`config.mk`:
```
export PLATFORM = asap7
export DESIGN_NAME = instr_fetch_unit
export DESIGN_NICKNAME = d
export VERILOG_FILES = /design/src/rtl/instr_fetch_unit.sv
export SDC_FILE = /design/constraint.sdc
export NUM_CORES = 2
export LEC_CHECK = 0
export BUFFER_PORTS_ARGS = -buffer_cell BUFx4_ASAP7_75t_R
export CORE_UTILIZATION = 35
export CORNER = TC
export CTS_BUF_LIST = BUFx8_ASAP7_75t_R
export CTS_CLUSTER_DIAMETER = 15
export CTS_CLUSTER_SIZE = 8
export DETAILED_ROUTE_END_ITERATION = 8
export PLACE_DENSITY = 0.63
export SLEW_MARGIN = 10
export SYNTH_ARGS = -nofsm -noshare
export SYNTH_HDL_FRONTEND = slang
export SYNTH_SLANG_ARGS = --single-unit
```
`constraint.sdc`:
```
# times in ps, capacitances in fF
create_clock -name clk -period 400 [get_ports clk]
set_input_delay 60 -clock clk [delete_from_list [all_inputs] [get_ports clk]]
set_output_delay 60 -clock clk [all_outputs]
set_load 2 [all_outputs]
```
`src/rtl/instr_fetch_unit.sv`:
```
// instr_fetch_unit
//
// Instruction-fetch stage for the single-cycle load/store datapath. Holds the
// program counter and a writable instruction memory. It issues one registered
// 32-bit instruction per issue slot, either every cycle (free-run) or once per
// rising edge of the step button (single-step).
//
// Ports:
//   clk             sole clock, rising edge
//   rst             synchronous, active-low reset
//   run             level, 1 = free-run mode
//   step            single-step request, acts on its rising edge only
//   stall           downstream cannot accept, so outputs hold
//   redirect        branch taken / jump this cycle
//   redirect_target byte address for the redirect (low two bits dropped)
//   prog_we         instruction memory write enable (honoured in IDLE only)
//   prog_addr       word address for program load
//   prog_data       instruction word to load
//   inst            issued instruction (0 = NOP when not valid)
//   inst_valid      inst is a new instruction this cycle
//   pc              byte address of inst
//   halted          fetch stopped (HALT_OP word or out-of-range address)
//   state_dbg       FSM state: 0 = IDLE, 1 = RUN, 2 = HALT
//
// Handshake: inst_valid marks a new instruction on inst/pc. stall acts as
// the inverse of ready. While stall is high (and no redirect is present),
// inst, inst_valid, pc and the fetch address hold. This lets a valid
// instruction stay presented until the datapath takes it. A redirect always
// wins and flushes the output to a NOP.
module instr_fetch_unit #(
    parameter int unsigned DEPTH    = 64,
    parameter logic [31:0] RESET_PC = 32'h0000_0000,
    parameter logic [5:0]  HALT_OP  = 6'b111111
) (
    input  logic                     clk,
    input  logic                     rst,
    input  logic                     run,
    input  logic                     step,
    input  logic                     stall,
    input  logic                     redirect,
    input  logic [31:0]              redirect_target,
    input  logic                     prog_we,
    input  logic [$clog2(DEPTH)-1:0] prog_addr,
    input  logic [31:0]              prog_data,
    output logic [31:0]              inst,
    output logic                     inst_valid,
    output logic [31:0]              pc,
    output logic                     halted,
    output logic [1:0]               state_dbg
);

    localparam int unsigned AW = $clog2(DEPTH);

    typedef enum logic [1:0] {
        S_IDLE = 2'd0,
        S_RUN  = 2'd1,
        S_HALT = 2'd2
    } state_t;

    state_t         state;
    state_t         state_next;
    logic [31:0]    mem [DEPTH];
    logic [31:0]    fetch_pc;
    logic           step_q;
    logic           step_edge;
    logic [AW-1:0]  fetch_idx;
    logic [31:0]    fetch_word;
    logic           out_of_range;
    logic           issue;
    logic           halt_hit;
    logic           unused_bits;

    // The redirect target is word-aligned by dropping its low bits.
    assign unused_bits = ^redirect_target[1:0];

    assign fetch_idx    = fetch_pc[AW+1:2];
    // DEPTH is a power of two, so any set bit above the index field means
    // the word address is >= DEPTH.
    assign out_of_range = |fetch_pc[31:AW+2];
    assign halted       = (state == S_HALT);
    assign state_dbg    = state;

    always_comb begin
        step_edge  = step & ~step_q;
        // Combinational read of the pre-edge contents: a same-cycle program
        // write to the fetched word returns the old word.
        fetch_word = mem[fetch_idx];
        issue      = ((state == S_RUN) || ((state == S_IDLE) && step_edge)) &&
                     !stall && !redirect;
        halt_hit   = issue && ((fetch_word[31:26] == HALT_OP) || out_of_range);

        state_next = state;
        case (state)
            S_IDLE:  if (run)  state_next = S_RUN;
            S_RUN:   if (!run) state_next = S_IDLE;
            S_HALT:  state_next = S_HALT;
            default: state_next = S_IDLE;
        endcase
        if (halt_hit) begin
            state_next = S_HALT;
        end
    end

    always_ff @(posedge clk) begin
        if (!rst) begin
            state <= S_IDLE;
        end else begin
            state <= state_next;
        end
    end

    always_ff @(posedge clk) begin
        if (!rst) begin
            fetch_pc   <= RESET_PC;
            pc         <= 32'h0;
            inst       <= 32'h0;
            inst_valid <= 1'b0;
            step_q     <= 1'b0;
        end else begin
            step_q <= step;
            if (state == S_HALT) begin
                inst       <= 32'h0;
                inst_valid <= 1'b0;
            end else if (redirect) begin
                fetch_pc   <= {redirect_target[31:2], 2'b00};
                inst       <= 32'h0;
                inst_valid <= 1'b0;
            end else if (stall) begin
                // Hold everything; a step edge seen now is dropped.
            end else if (issue && !halt_hit) begin
                inst       <= fetch_word;
                pc         <= fetch_pc;
                inst_valid <= 1'b1;
                fetch_pc   <= fetch_pc + 32'd4;
            end else begin
                // Idle slot, or the HALT word / bad address was reached:
                // present a NOP and leave fetch_pc where it is.
                inst       <= 32'h0;
                inst_valid <= 1'b0;
            end
        end
    end

    // Memory has no reset so a program survives a reset. Loading is only
    // allowed while the fetcher is parked in IDLE.
    always_ff @(posedge clk) begin
        if (prog_we && (state == S_IDLE)) begin
            mem[prog_addr] <= prog_data;
        end
    end

endmodule

```
==> flow_summary.yaml <==
worst_setup_path:
  endpoint_kind: "flop"
  cp_num_buf_inv: 6
  start_kind: "flop"
  cp_top_family: "compound AO/OA/AOI/OAI gates"
  crit_top_cell: "BUFx12f"
  critPathSlowestCell: "DFFHQNx3"
  rrSetupSlack_ps: -91
  critPathArrivalTime_ps: 611
  cp_max_fo: 6
  crit_type: "flop to flop"
  required_ps: 519
  cp_slowest_stage_delay_ps: 75
  cp_cell_sequence: "BUFx12f -> BUFx12f -> BUFx12f -> BUFx12f -> NAND2x1 -> OA211x2 -> OR4x1 -> AND3x1 -> AO221x1 -> AND5x2 -> AO31x2 -> BUFx6f -> NAND2x2 -> BUFx6f -> AO33x2"
sta:
  tightest_slew_ps: 253
  grt_setup_unrepaired: "true"
  min_period_over_period_pct: 123
  hold_violations: 0
  fin_skew_ps: 12.5
  relSlewSlack_pct: 20.9
  setup_viol: 101
  fin_ws_ps: -91.4
  slew_viol_final: 0
  fmax_ghz: 2.04
  whs_ps: 16.5
  min_period_ps: 491
  fin_setup_tns_ps: -8360
floorplanning:
  std_cell_rows: 236
  core_um2: 4080
  io_pins: 145
  die_w_um: 66.0
  start_util_pct: 35.2
  die_area_um2: 4360
  die_y_um: 66.0
synthesis:
  syn_area_um2: 1430
  synthArstFlopShare_pct: 0
  ys_seq_elements: 2150
  avgSynthCellArea_um2: 0.127
  synthDistinctLibCells: 45
  ys_seq_area_share_pct: 43.7
  synth_ff_type: "DFFHQNx1"
  synth_warnings: 1
  syn_inst: 11300
detailed_routing:
  drt-initial-drc-count: 2277
  vias: 101000
  routed_wl_um: 38900
  drc: 0
  first_pass_iters: 5
  antenna_left: 0
  vias_per_cell: 8.30
  wl_per_cell_um: 3.19
clock_network:
  cts_tree: "done"
  clkLatencyLatePin_ps: 136
  clock_path_buffers: 4
  clk_pin_slew_ps: 14
  cts_buffers: 307
  numClockSinks: 2150
  cts_max_level: 5
  cts_root_buf: "BUFx8"
placed_design:
  placed_cell_area_um2: 1450
  dp_hpwl_um: 23700
  port_buffers: 140
  gp_congestion: 0.571
  dp_cells: 11600
cells_and_area:
  drive_gt1_share_pct: 24.5
  final_common_cell: "AO21x1"
  stdcell_area_um2: 1540
  layout.cells.non_filler: 12200
  antennaDiodeCount: 0
  nNetsFinal: 11500
  final_cell_mix: "AO21x1 (3304), DFFHQNx1 (2144), NOR2x1 (2065), AND2x2 (922), BUFx3 (340)"
  area_growth_syn_to_layout_pct: 7.45
outcome:
  status: "complete, but fails checks"
  violations: "setup timing"
grt:
  overflow: 0
  grtUsageTotal_pct: 10.2
  grt_pass1_wl_um: 54600
  grt_max_degree: 72
  first_global_vias: 85900
pwr:
  powerDensity_nw_per_um2: 12100
  p_leak_nw: 1430
  ir_drop_mv: 3.94
  p_total_mw: 18.7
worst_hold_path:
  hp-class: "primary input to flop"
run:
  cap_violations: 0
==> tightest hold or removal path, stage by stage <==
cell and delay (ps):
BUFx2 15, BUFx4 39, AO21x1 40
==> cell usage after synthesis (75+ instances only) <==
cell      count  area share [%]
AO21x1     3307              20
DFFHQNx1   2150              44
AND2x2      931             5.7
AOI21x1     108            0.88
OR2x2       128            0.78
INVx1       272            0.83
AND3x1       80            0.49
OR3x1       114            0.70
OA211x2     334             2.7
OA21x2       75            0.53
NAND2x1     246             1.5
NOR2x1     2066              13
OAI21x1      98            0.80
BUFx2      1070             5.4
==> metrics by stage <==
step | utilization, % | worst slack (ps)
2_1_floorplan | - | -11.3
3_5_place_dp | 35.7 | -100
3_3_place_gp | 35.7 | -101
6_report | 37.8 | -91.4
5_1_grt | 37.8 | -93.9
4_1_cts | 37.6 | -72.8
==> where the power goes <==
part	internal, mW	switching, mW
Sequential	8.36	0.830
Clock	2.65	2.30
Combinational	2.74	1.81
Total	13.8	4.93
==> worst paths after layout <==
check	from	endpoint	cells past startpoint
worst min-delay path	prog_data[1]	mem[36][1]	3
worst min register to register	inst[3]	inst[3]	1
worst max register to register	flop	fetch_pc[4]	15
worst max-delay path	flop	fetch_pc[4]	15
==> cell type report <==
type	instances	area, um2
Fill cell	19100	2540
Tap cell	710	20.7
Timing Repair inverter	2	0.233
Tie cell	2	0.0875
Clock inverter	35	3.27
Inverter	275	12.5
Clock buffer	311	54.4
Sequential cell	2150	627
Timing Repair Buffer	953	112
Multi-Input combinational cell	7761	711
==> timing repair <==
item	4_1_cts	5_1_grt
endpoints found under the setup margin	101	103
setup buffers	11	31
resized for setup	117	83
hold buffers	150	1
gates cloned	20	19
pin swaps	6	39
hold endpoints to repair	912	16
==> layer usage <==
layer	vias up	routed length [um]	track usage (%)
M1	37900	-	-
M2	56800	15500	25.2
M3	5811	18400	20.5
M4	669	4090	2.42
M5	14	825	1.53
M6	2	7	0
M7	-	2	0
==> cells by family (layout without fill, tap and decap cells) <==
logic type	after synthesis	in the layout	synth area share, %
flops	2150	2150	43.7
buf+inv	1415	1576	6.80
compound gates	4137	4137	27.3
simple gates	3624	3624	22.2
other cells	1	2	0.00305
==> state kept, by name (all words and copies together), names as in the netlist, named ones only <==
signal,flops
mem,2048
inst,32
fetch_pc,30
pc,30
state_dbg,2
inst_valid,1
step_q,1
Note: power is estimated with default switching activity, not from simulation.
